**src/rtl/id_ex_fwd_reg_pkg.sv**
```systemverilog
// Shared constants for the ID/EX pipeline register and its forwarding-select logic.
package id_ex_fwd_reg_pkg;

  localparam int XLEN          = 32;
  localparam int CTRL_W        = 8;
  localparam int CTRL_REGWRITE = 0;

  typedef enum logic [1:0] {
    FWD_REG   = 2'b00,
    FWD_MEMWB = 2'b01,
    FWD_EXMEM = 2'b10
  } fwd_e;

endpackage

```
**src/rtl/id_ex_fwd_reg_if.sv**
```systemverilog
// ID-side payload, stall/flush controls and registered EX-side outputs of the ID/EX register.
// Optional bubble counter port is present when ID_EX_BUBBLE_CNT_EN is defined.
interface id_ex_fwd_reg_if #(
  parameter int XLEN   = id_ex_fwd_reg_pkg::XLEN,
  parameter int CTRL_W = id_ex_fwd_reg_pkg::CTRL_W
);

  logic              hold_i;
  logic              flush_i;
  logic              id_valid_i;
  logic [XLEN-1:0]   id_pc_i;
  logic [XLEN-1:0]   id_rs1_data_i;
  logic [XLEN-1:0]   id_rs2_data_i;
  logic [XLEN-1:0]   id_imm_i;
  logic [4:0]        id_rs1_addr_i;
  logic [4:0]        id_rs2_addr_i;
  logic [4:0]        id_rd_addr_i;
  logic [CTRL_W-1:0] id_ctrl_i;
  logic [4:0]        ex_rd_addr_q_i;
  logic              ex_regwrite_q_i;

  logic              ex_valid_o;
  logic [XLEN-1:0]   ex_pc_o;
  logic [XLEN-1:0]   ex_rs1_data_o;
  logic [XLEN-1:0]   ex_rs2_data_o;
  logic [XLEN-1:0]   ex_imm_o;
  logic [4:0]        ex_rs1_addr_o;
  logic [4:0]        ex_rs2_addr_o;
  logic [4:0]        ex_rd_addr_o;
  logic [CTRL_W-1:0] ex_ctrl_o;
  logic [1:0]        ex_fwd_a_o;
  logic [1:0]        ex_fwd_b_o;
`ifdef ID_EX_BUBBLE_CNT_EN
  logic [31:0]       bubble_cnt_o;
`endif

  modport master (
    output hold_i, flush_i, id_valid_i, id_pc_i, id_rs1_data_i, id_rs2_data_i, id_imm_i,
           id_rs1_addr_i, id_rs2_addr_i, id_rd_addr_i, id_ctrl_i, ex_rd_addr_q_i, ex_regwrite_q_i,
    input  ex_valid_o, ex_pc_o, ex_rs1_data_o, ex_rs2_data_o, ex_imm_o,
           ex_rs1_addr_o, ex_rs2_addr_o, ex_rd_addr_o, ex_ctrl_o, ex_fwd_a_o, ex_fwd_b_o
`ifdef ID_EX_BUBBLE_CNT_EN
    , input bubble_cnt_o
`endif
  );

  modport slave (
    input  hold_i, flush_i, id_valid_i, id_pc_i, id_rs1_data_i, id_rs2_data_i, id_imm_i,
           id_rs1_addr_i, id_rs2_addr_i, id_rd_addr_i, id_ctrl_i, ex_rd_addr_q_i, ex_regwrite_q_i,
    output ex_valid_o, ex_pc_o, ex_rs1_data_o, ex_rs2_data_o, ex_imm_o,
           ex_rs1_addr_o, ex_rs2_addr_o, ex_rd_addr_o, ex_ctrl_o, ex_fwd_a_o, ex_fwd_b_o
`ifdef ID_EX_BUBBLE_CNT_EN
    , output bubble_cnt_o
`endif
  );

endinterface

```
**src/rtl/id_ex_fwd_reg_fwd_sel.sv**
```systemverilog
// Combinational source-register vs. producer-destination compare for one EX operand.
module fwd_sel (
  input  logic [4:0] rs_addr,
  input  logic [4:0] exmem_rd,
  input  logic       exmem_we,
  input  logic [4:0] memwb_rd,
  input  logic       memwb_we,
  output logic [1:0] sel
);
  import id_ex_fwd_reg_pkg::*;

  // The instruction currently in EX is younger than the one in MEM, so it wins.
  always_comb begin
    sel = FWD_REG;
    if (rs_addr != 5'd0) begin
      if (exmem_we && (exmem_rd != 5'd0) && (exmem_rd == rs_addr)) begin
        sel = FWD_EXMEM;
      end else if (memwb_we && (memwb_rd != 5'd0) && (memwb_rd == rs_addr)) begin
        sel = FWD_MEMWB;
      end
    end
  end

endmodule

```
**src/rtl/id_ex_fwd_reg.sv**
```systemverilog
// ID/EX pipeline register with forwarding selects precomputed at load time.
// Define ID_EX_BUBBLE_CNT_EN to add a free-running count of loaded bubbles.
module id_ex_fwd_reg #(
  parameter int XLEN   = id_ex_fwd_reg_pkg::XLEN,
  parameter int CTRL_W = id_ex_fwd_reg_pkg::CTRL_W
) (
  input  logic            clk_i,
  input  logic            rst_i,
  id_ex_fwd_reg_if.slave  bus
);
  import id_ex_fwd_reg_pkg::FWD_REG;
  import id_ex_fwd_reg_pkg::CTRL_REGWRITE;

  logic              valid_p1;
  logic [XLEN-1:0]   pc_p1;
  logic [XLEN-1:0]   rs1_data_p1;
  logic [XLEN-1:0]   rs2_data_p1;
  logic [XLEN-1:0]   imm_p1;
  logic [4:0]        rs1_addr_p1;
  logic [4:0]        rs2_addr_p1;
  logic [4:0]        rd_addr_p1;
  logic [CTRL_W-1:0] ctrl_p1;
  logic [1:0]        fwd_a_p1;
  logic [1:0]        fwd_b_p1;

  logic [1:0]        fwd_a_p0;
  logic [1:0]        fwd_b_p0;
  logic              exmem_we_p0;

  // Stage p0: match against the instruction now in EX (moves to MEM) and the one now in MEM.
  assign exmem_we_p0 = valid_p1 & ctrl_p1[CTRL_REGWRITE];

  fwd_sel u_fwd_a (
    .rs_addr  (bus.id_rs1_addr_i),
    .exmem_rd (rd_addr_p1),
    .exmem_we (exmem_we_p0),
    .memwb_rd (bus.ex_rd_addr_q_i),
    .memwb_we (bus.ex_regwrite_q_i),
    .sel      (fwd_a_p0)
  );

  fwd_sel u_fwd_b (
    .rs_addr  (bus.id_rs2_addr_i),
    .exmem_rd (rd_addr_p1),
    .exmem_we (exmem_we_p0),
    .memwb_rd (bus.ex_rd_addr_q_i),
    .memwb_we (bus.ex_regwrite_q_i),
    .sel      (fwd_b_p0)
  );

  // Stage p1: the EX-side register; an invalid ID slot loads payload but no side effects.
  always_ff @(posedge clk_i) begin
    if (rst_i || (!bus.hold_i && bus.flush_i)) begin
      valid_p1    <= 1'b0;
      pc_p1       <= '0;
      rs1_data_p1 <= '0;
      rs2_data_p1 <= '0;
      imm_p1      <= '0;
      rs1_addr_p1 <= '0;
      rs2_addr_p1 <= '0;
      rd_addr_p1  <= '0;
      ctrl_p1     <= '0;
      fwd_a_p1    <= FWD_REG;
      fwd_b_p1    <= FWD_REG;
    end else if (!bus.hold_i) begin
      valid_p1    <= bus.id_valid_i;
      pc_p1       <= bus.id_pc_i;
      rs1_data_p1 <= bus.id_rs1_data_i;
      rs2_data_p1 <= bus.id_rs2_data_i;
      imm_p1      <= bus.id_imm_i;
      rs1_addr_p1 <= bus.id_rs1_addr_i;
      rs2_addr_p1 <= bus.id_rs2_addr_i;
      if (bus.id_valid_i) begin
        rd_addr_p1 <= bus.id_rd_addr_i;
        ctrl_p1    <= bus.id_ctrl_i;
        fwd_a_p1   <= fwd_a_p0;
        fwd_b_p1   <= fwd_b_p0;
      end else begin
        rd_addr_p1 <= '0;
        ctrl_p1    <= '0;
        fwd_a_p1   <= FWD_REG;
        fwd_b_p1   <= FWD_REG;
      end
    end
  end

  assign bus.ex_valid_o    = valid_p1;
  assign bus.ex_pc_o       = pc_p1;
  assign bus.ex_rs1_data_o = rs1_data_p1;
  assign bus.ex_rs2_data_o = rs2_data_p1;
  assign bus.ex_imm_o      = imm_p1;
  assign bus.ex_rs1_addr_o = rs1_addr_p1;
  assign bus.ex_rs2_addr_o = rs2_addr_p1;
  assign bus.ex_rd_addr_o  = rd_addr_p1;
  assign bus.ex_ctrl_o     = ctrl_p1;
  assign bus.ex_fwd_a_o    = fwd_a_p1;
  assign bus.ex_fwd_b_o    = fwd_b_p1;

`ifdef ID_EX_BUBBLE_CNT_EN
  logic [31:0] bubble_cnt_p1;

  always_ff @(posedge clk_i) begin
    if (rst_i) begin
      bubble_cnt_p1 <= '0;
    end else if (!bus.hold_i && (bus.flush_i || !bus.id_valid_i)) begin
      bubble_cnt_p1 <= bubble_cnt_p1 + 32'd1;
    end
  end

  assign bus.bubble_cnt_o = bubble_cnt_p1;
`endif

endmodule

```
**src/flat_wrapper.sv**
```systemverilog
// flat-port wrapper written by rule: the top's interface ports become plain ports
module id_ex_fwd_reg_flat import id_ex_fwd_reg_pkg::FWD_REG; import id_ex_fwd_reg_pkg::CTRL_REGWRITE;
#(
  parameter int XLEN   = id_ex_fwd_reg_pkg::XLEN,
  parameter int CTRL_W = id_ex_fwd_reg_pkg::CTRL_W
)
  (clk_i, rst_i, bus_hold_i, bus_flush_i, bus_id_valid_i, bus_id_pc_i, bus_id_rs1_data_i, bus_id_rs2_data_i, bus_id_imm_i, bus_id_rs1_addr_i, bus_id_rs2_addr_i, bus_id_rd_addr_i, bus_id_ctrl_i, bus_ex_rd_addr_q_i, bus_ex_regwrite_q_i, bus_ex_valid_o, bus_ex_pc_o, bus_ex_rs1_data_o, bus_ex_rs2_data_o, bus_ex_imm_o, bus_ex_rs1_addr_o, bus_ex_rs2_addr_o, bus_ex_rd_addr_o, bus_ex_ctrl_o, bus_ex_fwd_a_o, bus_ex_fwd_b_o);
  id_ex_fwd_reg_if #(.XLEN(XLEN), .CTRL_W(CTRL_W)) bus_i ();
  input  logic clk_i;
  input  logic rst_i;
  input wire logic [$bits(bus_i.hold_i)-1:0] bus_hold_i;
  input wire logic [$bits(bus_i.flush_i)-1:0] bus_flush_i;
  input wire logic [$bits(bus_i.id_valid_i)-1:0] bus_id_valid_i;
  input wire logic [$bits(bus_i.id_pc_i)-1:0] bus_id_pc_i;
  input wire logic [$bits(bus_i.id_rs1_data_i)-1:0] bus_id_rs1_data_i;
  input wire logic [$bits(bus_i.id_rs2_data_i)-1:0] bus_id_rs2_data_i;
  input wire logic [$bits(bus_i.id_imm_i)-1:0] bus_id_imm_i;
  input wire logic [$bits(bus_i.id_rs1_addr_i)-1:0] bus_id_rs1_addr_i;
  input wire logic [$bits(bus_i.id_rs2_addr_i)-1:0] bus_id_rs2_addr_i;
  input wire logic [$bits(bus_i.id_rd_addr_i)-1:0] bus_id_rd_addr_i;
  input wire logic [$bits(bus_i.id_ctrl_i)-1:0] bus_id_ctrl_i;
  input wire logic [$bits(bus_i.ex_rd_addr_q_i)-1:0] bus_ex_rd_addr_q_i;
  input wire logic [$bits(bus_i.ex_regwrite_q_i)-1:0] bus_ex_regwrite_q_i;
  output wire logic [$bits(bus_i.ex_valid_o)-1:0] bus_ex_valid_o;
  output wire logic [$bits(bus_i.ex_pc_o)-1:0] bus_ex_pc_o;
  output wire logic [$bits(bus_i.ex_rs1_data_o)-1:0] bus_ex_rs1_data_o;
  output wire logic [$bits(bus_i.ex_rs2_data_o)-1:0] bus_ex_rs2_data_o;
  output wire logic [$bits(bus_i.ex_imm_o)-1:0] bus_ex_imm_o;
  output wire logic [$bits(bus_i.ex_rs1_addr_o)-1:0] bus_ex_rs1_addr_o;
  output wire logic [$bits(bus_i.ex_rs2_addr_o)-1:0] bus_ex_rs2_addr_o;
  output wire logic [$bits(bus_i.ex_rd_addr_o)-1:0] bus_ex_rd_addr_o;
  output wire logic [$bits(bus_i.ex_ctrl_o)-1:0] bus_ex_ctrl_o;
  output wire logic [$bits(bus_i.ex_fwd_a_o)-1:0] bus_ex_fwd_a_o;
  output wire logic [$bits(bus_i.ex_fwd_b_o)-1:0] bus_ex_fwd_b_o;
  assign bus_i.hold_i = bus_hold_i;
  assign bus_i.flush_i = bus_flush_i;
  assign bus_i.id_valid_i = bus_id_valid_i;
  assign bus_i.id_pc_i = bus_id_pc_i;
  assign bus_i.id_rs1_data_i = bus_id_rs1_data_i;
  assign bus_i.id_rs2_data_i = bus_id_rs2_data_i;
  assign bus_i.id_imm_i = bus_id_imm_i;
  assign bus_i.id_rs1_addr_i = bus_id_rs1_addr_i;
  assign bus_i.id_rs2_addr_i = bus_id_rs2_addr_i;
  assign bus_i.id_rd_addr_i = bus_id_rd_addr_i;
  assign bus_i.id_ctrl_i = bus_id_ctrl_i;
  assign bus_i.ex_rd_addr_q_i = bus_ex_rd_addr_q_i;
  assign bus_i.ex_regwrite_q_i = bus_ex_regwrite_q_i;
  assign bus_ex_valid_o = bus_i.ex_valid_o;
  assign bus_ex_pc_o = bus_i.ex_pc_o;
  assign bus_ex_rs1_data_o = bus_i.ex_rs1_data_o;
  assign bus_ex_rs2_data_o = bus_i.ex_rs2_data_o;
  assign bus_ex_imm_o = bus_i.ex_imm_o;
  assign bus_ex_rs1_addr_o = bus_i.ex_rs1_addr_o;
  assign bus_ex_rs2_addr_o = bus_i.ex_rs2_addr_o;
  assign bus_ex_rd_addr_o = bus_i.ex_rd_addr_o;
  assign bus_ex_ctrl_o = bus_i.ex_ctrl_o;
  assign bus_ex_fwd_a_o = bus_i.ex_fwd_a_o;
  assign bus_ex_fwd_b_o = bus_i.ex_fwd_b_o;
  id_ex_fwd_reg #(.XLEN(XLEN), .CTRL_W(CTRL_W)) u_core (.clk_i(clk_i), .rst_i(rst_i), .bus(bus_i));
endmodule
```
**config.mk**
```make
export PLATFORM = asap7
export DESIGN_NAME = id_ex_fwd_reg_flat
export DESIGN_NICKNAME = d
export VERILOG_FILES = /design/src/rtl/id_ex_fwd_reg_pkg.sv /design/src/rtl/id_ex_fwd_reg_if.sv /design/src/rtl/id_ex_fwd_reg_fwd_sel.sv /design/src/rtl/id_ex_fwd_reg.sv /design/src/flat_wrapper.sv
export SDC_FILE = /design/constraint.sdc
export NUM_CORES = 1
export LEC_CHECK = 0
export BUFFER_PORTS_ARGS = -buffer_cell BUFx4_ASAP7_75t_R
export CORE_ASPECT_RATIO = 0.75
export CORE_UTILIZATION = 50
export CORNER = BC
export CTS_CLUSTER_DIAMETER = 20
export CTS_CLUSTER_SIZE = 40
export DETAILED_ROUTE_END_ITERATION = 16
export PLACE_DENSITY = 0.81
export REMOVE_ABC_BUFFERS = 1
export SYNTH_ARGS = -nofsm -noshare
export SYNTH_HDL_FRONTEND = slang
export SYNTH_SLANG_ARGS = --single-unit
export TNS_END_PERCENT = 100
```
**constraint.sdc**
```tcl
# times in ps, capacitances in fF
create_clock -name clk_i -period 420 [get_ports clk_i]
set_input_delay 42 -clock clk_i [delete_from_list [all_inputs] [get_ports clk_i]]
set_output_delay 42 -clock clk_i [all_outputs]
set_load 0.5 [all_outputs]
```
==> results.json, run 1 <==
{
  "min_period_ps": 187,
  "viasPerCell": 6.65,
  "cts.sinks": 156,
  "vias": 7371,
  "synthToLayoutAreaGrowth_pct": 39.7,
  "drtPass1Iterations": 4,
  "htreeDepth": 4,
  "wire_per_inst_um": 2.08,
  "syn_inst": 718,
  "cts_buffers": 17,
  "cts_resized": 0,
  "first_iter_violations": 219,
  "peakVddDrop_mv": 6.76,
  "grtUsageTotal": 0.111,
  "timing.rr.end": "u_core.bus.ex_fwd_a_o[1]$_SDFFE_PP0N_",
  "status": "finished clean",
  "initial_core_util": 0.513,
  "syn_avg_cell_area_um2": 0.131,
  "gp_congestion": 0.563,
  "drive_gt1_frac": 0.654,
  "fin_crit_sh": 0.445,
  "pwr-share-clk": 0.405,
  "rr_worst_depth": 4,
  "hold_viol": 0,
  "io_buffers": 317,
  "worstSetupEndpoint": "u_core.bus.ex_imm_o[13]$_SDFFE_PP0N_",
  "diodes": 0,
  "ys_seq_area_frac": 0.484,
  "cts_root_buf": "BUFx4",
  "p_int_mw": 1.11,
  "p_total_mw": 1.44,
  "cts_tree": "built",
  "ios": 318,
  "max_freq_ghz": 5.35,
  "r2r-start": "u_core.bus.ex_rd_addr_o[4]$_SDFFE_PP0N_",
  "synth_seq_cells": 156,
  "end_kind": "flip-flop",
  "placedCellCount": 1076,
  "die-area_um2": 247,
  "crit_path_start_kind": "input pin",
  "worstMarginPinSlew_ps": 153,
  "hold_buffers": 0,
  "switchingPower_mw": 0.328,
  "cp-startpoint": "bus_hold_i",
  "report.final.slew_viol_count": 0,
  "clk_pin_slew_ps": 12,
  "fin_worst_skew_ps": 3.26,
  "hold_ws_ps": 4.37,
  "design.core.area_um2": 183,
  "ant_nets": 0,
  "hpwl_um": 1680,
  "rsz0062_at_grt": "false",
  "crit_type": "in2reg",
  "overflow": 0,
  "power.share.switching": 0.227,
  "min_path_type": "in2reg",
  "yosys.cell_types.count": 21,
  "seq_power_share": 0.422,
  "fin_nets": 1171,
  "dieHeight_um": 13.9,
  "crit_fanout": 85,
  "utilization": 0.717,
  "powerDensity_mw_per_mm2": 11000,
  "grt_first_pass_wirelength_um": 3520,
  "grt_max_degree": 93,
  "cts_buffer_depth": 2,
  "rows": 43,
  "critPathArrivalTime_ps": 241,
  "clk_latency_ps": 62,
  "synth_area_um2": 94.0,
  "fin_cells": 1108,
  "leakagePower_nw": 92.0,
  "maxSlewHeadroom": 0.523,
  "crit_required_ps": 474,
  "grt_pass1_vias": 6891,
  "combinationalPowerShare": 0.173,
  "maxCapViolations": 0,
  "dieWidth_um": 17.8,
  "finalSetupViolations": 0,
  "drc": 0,
  "yosys_warnings": 1,
  "r2r_slack_ps": 264,
  "totalWireLength_um": 2300,
  "cts_setup_buffers": 0
}
placed cells by master, fill, tap and decap left out:
| master | instances |
|---|---|
| AO31x2 | 2 |
| BUFx4f | 2 |
| INVx6 | 4 |
| AND4x1 | 2 |
| NAND2x1 | 5 |
| BUFx2 | 1 |
| XNOR2x2 | 18 |
| AND5x1 | 1 |
| BUFx10 | 16 |
| OR3x1 | 4 |
| AND3x1 | 5 |
| XOR2x2 | 2 |
| OR4x1 | 1 |
| BUFx24 | 3 |
| AO21x1 | 3 |
| DFFHQNx1 | 156 |
| OA211x2 | 137 |
| INVx2 | 1 |
| OR5x1 | 5 |
| AO22x1 | 13 |
| BUFx4 | 318 |
| INVx3 | 5 |
| OR2x2 | 137 |
| BUFx3 | 3 |
| AOI21x1 | 3 |
| BUFx6f | 2 |
| AND2x2 | 17 |
| INVx1 | 156 |
cell usage after synthesis:
| cell | count | area (µm²) |
|---|---|---|
| AND2x2 | 17 | 1.49 |
| AO22x1 | 13 | 1.71 |
| AND4x1 | 2 | 0.204 |
| DFFHQNx1 | 156 | 45.5 |
| BUFx2 | 32 | 2.33 |
| XNOR2x2 | 18 | 2.89 |
| OA211x2 | 137 | 16.0 |
| OR5x1 | 5 | 0.583 |
| OR3x1 | 4 | 0.350 |
| BUFx3 | 18 | 1.57 |
| INVx1 | 156 | 6.82 |
| AO31x2 | 2 | 0.467 |
| AOI21x1 | 3 | 0.350 |
| AND3x1 | 5 | 0.437 |
| OR4x1 | 1 | 0.102 |
| OR2x2 | 137 | 12.0 |
| AND5x1 | 1 | 0.117 |
| INVx2 | 1 | 0.0583 |
| NAND2x1 | 5 | 0.437 |
| XOR2x2 | 2 | 0.321 |
| AO21x1 | 3 | 0.262 |
area by class of cell:
class                      instances  area (µm²)
clock inverter                     9       0.831
clock buffer                      23        4.99
timing repair buffer             322        32.9
fill                             885        51.8
inverter                         157        6.88
sequential                       156        45.5
tap                               86        2.51
multi-input combinational        355        37.7
worst min-delay path by stage:
stage	start	end	slack, ps	cells after the start
floorplan	u_core.bus.ex_fwd_a_o[1]$_SDFFE_PP0N_	u_core.bus.ex_fwd_a_o[1]$_SDFFE_PP0N_	44	3
global placement	u_core.bus.ex_fwd_a_o[1]$_SDFFE_PP0N_	u_core.bus.ex_fwd_a_o[1]$_SDFFE_PP0N_	45	3
detailed placement	u_core.bus.ex_fwd_b_o[1]$_SDFFE_PP0N_	u_core.bus.ex_fwd_b_o[1]$_SDFFE_PP0N_	46	3
CTS	rst_i	u_core.bus.ex_fwd_a_o[1]$_SDFFE_PP0N_	3	3
global route	rst_i	u_core.bus.ex_fwd_a_o[1]$_SDFFE_PP0N_	2	3
finish	rst_i	u_core.bus.ex_fwd_a_o[1]$_SDFFE_PP0N_	4	3
stage by stage:
stage / setup TNS (ps) / worst slack (ps) / area (µm²)
finish: 0 / 233 / 131
global route: 0 / 230 / 131
CTS: 0 / 235 / 131
detailed placement: 0 / 182 / 125
global placement: 0 / 182 / 125
floorplan: -12212 / -82.8 / 90.0
per-layer routing:
metal / wire, µm / global-route usage / share of wire
M5: 155 / 0.0487 / 0.067
M7: 0 / 0 / 0
M4: 456 / 0.0980 / 0.20
M3: 849 / 0.169 / 0.37
M2: 838 / 0.243 / 0.36
M6: 0 / 0 / 0
power by group through the flow:
stage,Combinational (mW),Sequential (mW),Clock (mW)
2_1_floorplan,0.122,0.623,0
3_3_place_gp,0.248,0.624,0
3_5_place_dp,0.248,0.624,0
4_1_cts,0.250,0.608,0.588
5_1_grt,0.260,0.608,0.604
6_report,0.249,0.607,0.584
cells by family after synthesis:
kind of cell	count (synthesis)	share of synthesized area
buffers and inverters	207	0.115
and+or+nand+nor	177	0.167
AOI/OAI and AO/OA	158	0.200
DFF	156	0.484
xor gates and xnor gates	20	0.0341
state kept, by name (all words and copies together), names as in the netlist:
name / flops
u_core.bus.ex_rs2_data_o: 32
u_core.bus.ex_imm_o: 32
u_core.bus.ex_valid_o: 1
u_core.bus.ex_rd_addr_o: 5
u_core.bus.ex_ctrl_o: 8
u_core.bus.ex_rs1_data_o: 32
u_core.bus.ex_fwd_a_o: 2
u_core.bus.ex_fwd_b_o: 2
u_core.bus.ex_pc_o: 32
u_core.bus.ex_rs1_addr_o: 5
u_core.bus.ex_rs2_addr_o: 5
worst max-delay path, stage by stage:
cell     delay, ps
BUFx4           40
INVx2           21
AOI21x1         15
BUFx6f          23
OA211x2         55
Note: power is estimated with default switching activity, not from simulation.
==> inputs of run 2 (changes only) <==
--- a/config.mk
+++ b/config.mk
@@ -5,6 +5,7 @@
 export SDC_FILE = /design/constraint.sdc
 export NUM_CORES = 1
 export LEC_CHECK = 0
+export ABC_AREA = 1
 export BUFFER_PORTS_ARGS = -buffer_cell BUFx4_ASAP7_75t_R
 export CORE_ASPECT_RATIO = 0.75
 export CORE_UTILIZATION = 50
@@ -12,7 +13,7 @@
 export CTS_CLUSTER_DIAMETER = 20
 export CTS_CLUSTER_SIZE = 40
 export DETAILED_ROUTE_END_ITERATION = 16
-export PLACE_DENSITY = 0.81
+export PLACE_DENSITY = 0.79
 export REMOVE_ABC_BUFFERS = 1
 export SYNTH_ARGS = -nofsm -noshare
 export SYNTH_HDL_FRONTEND = slang
==> constraint.sdc (replaced) <==
# times in ps, capacitances in fF
create_clock -name clk_i -period 200 [get_ports clk_i]
set_input_delay 20 -clock clk_i [delete_from_list [all_inputs] [get_ports clk_i]]
set_output_delay 20 -clock clk_i [all_outputs]
set_load 0.5 [all_outputs]
==> run 2 against run 1 <==
Compared with the run above: critical path depth grew 3; critical path type is now reg2reg; count of clock-buffer cells in the layout is the same; global-route usage grew 1.5 points.
==> results.json, run 2 <==
{
  "cts_buffer_depth": 2,
  "rr_worst_depth": 8,
  "mostFrequentLayoutCells": "BUFx4 (318), BUFx2 (287), INVx1 (161)",
  "cts_buffers": 17,
  "syn_avg_cell_area_um2": 0.120,
  "grt_first_pass_wirelength_um": 4360,
  "grt_max_degree": 43,
  "cp-startpoint": "u_core.bus.ex_rd_addr_o[2]$_SDFFE_PP0N_",
  "die-area_um2": 272,
  "final.setup.tns_ps": 0,
  "viasPerCell": 5.82,
  "rsz0062_at_grt": "false",
  "hold_buffers": 258,
  "hp-start": "bus_id_rs2_data_i[16]",
  "diodes": 0,
  "gp_congestion": 0.566,
  "register_area_um2": 45.5,
  "synth_top_cell_by_area": "DFFHQNx1",
  "cts_tree": "built",
  "dieHeight_um": 14.5,
  "io_buffers": 317,
  "status": "finished clean",
  "r2r_slack_ps": 36,
  "dpl_cell_area_um2": 137,
  "maxCapViolations": 0,
  "synth_area_um2": 105,
  "synth_top_cells_by_count": "INVx1 (161), DFFHQNx1 (156), AND2x2 (153)",
  "htreeDepth": 4,
  "min_path_type": "in2reg",
  "maxSlewHeadroom": 0.748,
  "wire_per_inst_um": 1.82,
  "cts.sinks": 156,
  "critPathArrivalTime_ps": 218,
  "finalSetupViolations": 0,
  "peakVddDrop_mv": 11.8,
  "clk_pin_slew_ps": 13,
  "overflow": 0,
  "cts_root_buf": "BUFx4",
  "ios": 318,
  "grtUsageTotal": 0.126,
  "hold_viol": 0,
  "drive_gt1_frac": 0.562,
  "stdcell_area_um2": 165,
  "crit_type": "reg2reg",
  "drc": 0,
  "totalWireLength_um": 2860,
  "crit_required_ps": 254,
  "multi_input_area_um2": 47.3,
  "report.final.slew_viol_count": 0,
  "synth_top_area_frac": 0.434,
  "clk_latency_ps": 62,
  "min_period_ps": 164,
  "worstSetupEndpoint": "u_core.bus.ex_fwd_a_o[0]$_SDFFE_PP0N_",
  "synth_ff_type": "DFFHQNx1",
  "timing.rr.end": "u_core.bus.ex_fwd_a_o[0]$_SDFFE_PP0N_",
  "num-fill-cells": 856,
  "fin_worst_skew_ps": 3.78,
  "leakagePower_nw": 107,
  "synth_seq_cells": 156,
  "initial_core_util": 0.506,
  "hpwl_um": 1810,
  "crit_path_start_kind": "flip-flop",
  "utilization": 0.795,
  "design.core.area_um2": 207,
  "ys_seq_area_frac": 0.434,
  "rows": 46,
  "crit_fanout": 4,
  "fin_crit_sh": 0.822,
  "syn_inst": 877,
  "final_common_cell": "BUFx4",
  "max_freq_ghz": 6.09,
  "first_iter_violations": 151,
  "synth_most_common_cell": "INVx1",
  "yosys.cell_types.count": 24,
  "fin_nets": 1632,
  "worstMarginPinSlew_ps": 80.5,
  "drtPass1Iterations": 4,
  "vias": 9169,
  "synthToLayoutAreaGrowth_pct": 57.2,
  "yosys_warnings": 1,
  "yosys-top-cells-area": "DFFHQNx1 (43%), AND2x2 (13%), NOR2x1 (12%)",
  "ant_nets": 0,
  "r2r-start": "u_core.bus.ex_rd_addr_o[2]$_SDFFE_PP0N_",
  "cts_setup_buffers": 0,
  "cts_resized": 0,
  "powerDensity_mw_per_mm2": 19500,
  "grt_pass1_vias": 9140,
  "async_reset_ff_frac": 0,
  "end_kind": "flip-flop",
  "dieWidth_um": 18.7
}
## run 2: cell types whose count changed after synthesis, moves of 4 or more
cell,change
AND3x1,-4
AO21x1,+136
OR5x1,-5
OR2x2,-135
BUFx3,-12
OA211x2,-137
NAND3x1,+8
INVx1,+5
AND2x2,+136
XNOR2x2,-9
XOR2x2,+8
BUFx6f,+12
NAND2x1,+7
NOR2x1,+149
## run 2: how the worst min path moves through the flow
| stage | end | slack (ps) | depth (start not counted) |
|---|---|---|---|
| 6_report | u_core.bus.ex_rs2_data_o[16]$_SDFFE_PP0N_ | 2 | 4 |
| 4_1_cts | u_core.bus.ex_ctrl_o[0]$_SDFFE_PP0N_ | -11 | 3 |
| 3_5_place_dp | u_core.bus.ex_fwd_b_o[1]$_SDFFE_PP0N_ | 46 | 3 |
| 5_1_grt | u_core.bus.ex_imm_o[21]$_SDFFE_PP0N_ | 0.06 | 4 |
| 3_3_place_gp | u_core.bus.ex_fwd_b_o[1]$_SDFFE_PP0N_ | 46 | 3 |
| 2_1_floorplan | u_core.bus.ex_fwd_a_o[0]$_SDFFE_PP0N_ | 25 | 2 |
## run 2: through the flow
step	instances	power, mW	worst slack, ps	hold slack, ps
final	1575	3.21	35.7	2.48
after global routing	1575	3.28	28.7	0.0647
after CTS	1546	3.19	35.9	-11.4
after detailed placement	1256	1.82	23.6	46.4
after global placement	1256	1.82	25.3	45.6
after floorplan	827	1.58	-196	24.9
## run 2: cell type report
type,count,area share
Clock buffer,23,0.0307
Clock inverter,9,0.00876
Inverter,163,0.0439
Multi-Input combinational cell,508,0.287
Sequential cell,156,0.276
Tap cell,92,0.0163
Timing Repair Buffer,624,0.337
## run 2: logic make-up after synthesis
group,after synthesis,share of synthesized area
xor+xnor,19,0.0291
compound gates,160,0.141
simple gates,329,0.282
flops,156,0.434
buf+inv,213,0.114
## run 2: worst max-delay path: stages (launching register included)
cell,delay (ps)
DFFHQNx1,49
AND3x1,24
AOI21x1,12
INVx1,14
NOR2x1,14
NAND2x1,11
NAND2x1,8
AOI21x1,9
BUFx2,14
## run 2: power breakdown
| part | internal, mW | switching (mW) |
|---|---|---|
| registers | 1.24 | 0.0393 |
| clock network | 0.756 | 0.529 |
| logic | 0.419 | 0.224 |
## run 2: layer usage
layer	vias to the layer above	GRT usage	wire, µm
M6	0	0	0
M2	4546	0.255	994
M5	2	0.0421	139
M4	167	0.0760	424
M1	3801	-	-
M7	-	0	0
M3	653	0.243	1300
==> inputs of run 3 (changes only) <==
==> constraint.sdc (replaced) <==
# times in ps, capacitances in fF
create_clock -name clk_i -period 160 [get_ports clk_i]
set_input_delay 16 -clock clk_i [delete_from_list [all_inputs] [get_ports clk_i]]
set_output_delay 16 -clock clk_i [all_outputs]
set_load 0.5 [all_outputs]
==> run 3 against run 2 <==
Compared with the run above: via count grew 2.1%; cell count increased by 1.7%; setup slack got worse by 35 ps; clock power is 30% higher; global-route usage fell by 0.28 points; non-clock buffer count is 27 higher; sequential power increased by 25%.
==> results.json, run 3 (same netlist as run 2, synthesis figures left out) <==
{
  "status": "finished clean",
  "drc": 0,
  "grtUsageTotal": 0.123,
  "crit_path_start_kind": "flip-flop",
  "viasPerCell": 5.85,
  "die-area_um2": 272,
  "grt_first_pass_wirelength_um": 4290,
  "io_buffers": 317,
  "cts.sinks": 156,
  "maxCapViolations": 0,
  "peakVddDrop_mv": 22.7,
  "gp_congestion": 0.565,
  "timing.rr.end": "u_core.bus.ex_fwd_a_o[0]$_SDFFE_PP0N_",
  "totalWireLength_um": 2830,
  "crit_required_ps": 144,
  "fin_worst_skew_ps": 3.06,
  "critPathArrivalTime_ps": 144,
  "grt_max_degree": 63,
  "worstMarginPinSlew_ps": 118,
  "rr_worst_depth": 8,
  "r2r_slack_ps": 3,
  "first_iter_violations": 157,
  "slowest_stage": "DFFHQNx1",
  "design.core.area_um2": 207,
  "register_area_um2": 45.5,
  "clk_pin_slew_ps": 12,
  "min_to": "u_core.bus.ex_rs1_addr_o[4]$_SDFFE_PP0N_",
  "ios": 318,
  "ant_nets": 0,
  "crit_chain": "INVx1 > BUFx4",
  "place_ws_ps": 10.6,
  "hpwl_um": 1870,
  "leakagePower_nw": 109,
  "wire_per_inst_um": 1.77,
  "htreeDepth": 4,
  "path_delay_family": "flip-flops",
  "hp-start": "bus_id_rs1_addr_i[4]",
  "cts_buffer_depth": 2,
  "overflow": 0,
  "rows": 46,
  "hold_ws_ps": 2.91,
  "initial_core_util": 0.506,
  "crit_fanout": 4,
  "finalSetupViolations": 0,
  "hold_viol": 0,
  "mostFrequentLayoutCells": "BUFx4 (317), BUFx2 (304), INVx1 (161)",
  "cts_root_buf": "BUFx4",
  "fin_crit_sh": 0.997,
  "grt_pass1_vias": 9070,
  "multi_input_area_um2": 47.3,
  "report.final.slew_viol_count": 0,
  "min_period_ps": 160,
  "final_common_cell": "BUFx4",
  "vias": 9360,
  "clk_latency_ps": 61,
  "finalWorstSetupSlack_ps": 0.465,
  "dieHeight_um": 14.5,
  "min_path_type": "in2reg",
  "utilization": 0.807,
  "cts_buffers": 17,
  "dpl_cell_area_um2": 138,
  "max_freq_ghz": 6.27,
  "maxSlewHeadroom": 0.630,
  "drtPass1Iterations": 4,
  "synthToLayoutAreaGrowth_pct": 59.6,
  "r2r-start": "u_core.bus.ex_rd_addr_o[4]$_SDFFE_PP0N_",
  "diodes": 0,
  "dieWidth_um": 18.7,
  "cts_tree": "built",
  "crit_buf_inv": 2,
  "fin_nets": 1659,
  "placedCellCount": 1261,
  "crit_type": "reg2out",
  "num-fill-cells": 793,
  "max_stage_delay_ps": 46,
  "whs_path_depth": 4,
  "drive_gt1_frac": 0.570,
  "end_kind": "output pin",
  "powerDensity_mw_per_mm2": 24500,
  "fin_cells": 1601,
  "stdcell_area_um2": 167
}
==> run 3: how the worst max path moves through the flow <==
stage	start	cells after the start	endpoint
after floorplan	bus_hold_i	4	u_core.bus.ex_ctrl_o[0]$_SDFFE_PP0N_
after global placement	bus_hold_i	6	u_core.bus.ex_pc_o[11]$_SDFFE_PP0N_
after detailed placement	bus_hold_i	6	u_core.bus.ex_pc_o[11]$_SDFFE_PP0N_
after CTS	u_core.bus.ex_rd_addr_o[2]$_SDFFE_PP0N_	2	bus_ex_rd_addr_o[2]
after global routing	u_core.bus.ex_rd_addr_o[2]$_SDFFE_PP0N_	2	bus_ex_rd_addr_o[2]
final	u_core.bus.ex_rd_addr_o[2]$_SDFFE_PP0N_	2	bus_ex_rd_addr_o[2]
==> run 3: report_power, final <==
group / internal [mW] / switching (mW)
logic: 0.540 / 0.286
registers: 1.55 / 0.0483
clock network: 1.05 / 0.627
==> run 3: cell type report <==
class	count	share of cell area
inverters	163	0.0432
clock buffers	24	0.0341
repair buffers	651	0.347
flip-flops and latches	156	0.272
clock inverters	7	0.00418
well taps	92	0.0160
multi-input cells	508	0.283
==> run 3: timing repair <==
action	in CTS	in global routing
hold endpoints to repair	153	24
setup buffers	1	7
gates resized for setup	0	1
hold buffers	260	42
setup endpoints to repair	1	6
==> run 3: per-stage QoR <==
step	power (mW)	setup TNS, ps
3_3_place_gp	2.29	0
2_1_floorplan	1.98	-35782
6_report	4.10	0
3_5_place_dp	2.29	0
4_1_cts	4.08	0
5_1_grt	4.19	-4.42
==> run 3: layer usage <==
metal,up-vias,GRT usage,wire length [µm]
M1,3854,-,-
M2,4684,0.254,993
M3,665,0.239,1290
M4,157,0.0767,437
M5,0,0.0332,110
M6,0,0,0
M7,-,0,0
==> run 3: worst register-to-register path: cells and delay by family, from the launching register on <==
kind	cells	stage delay [ps]
buffers and inverters	2	31
flip-flops	1	43
AO/OA/AOI/OAI	2	20
AND/OR/NAND/NOR	4	54
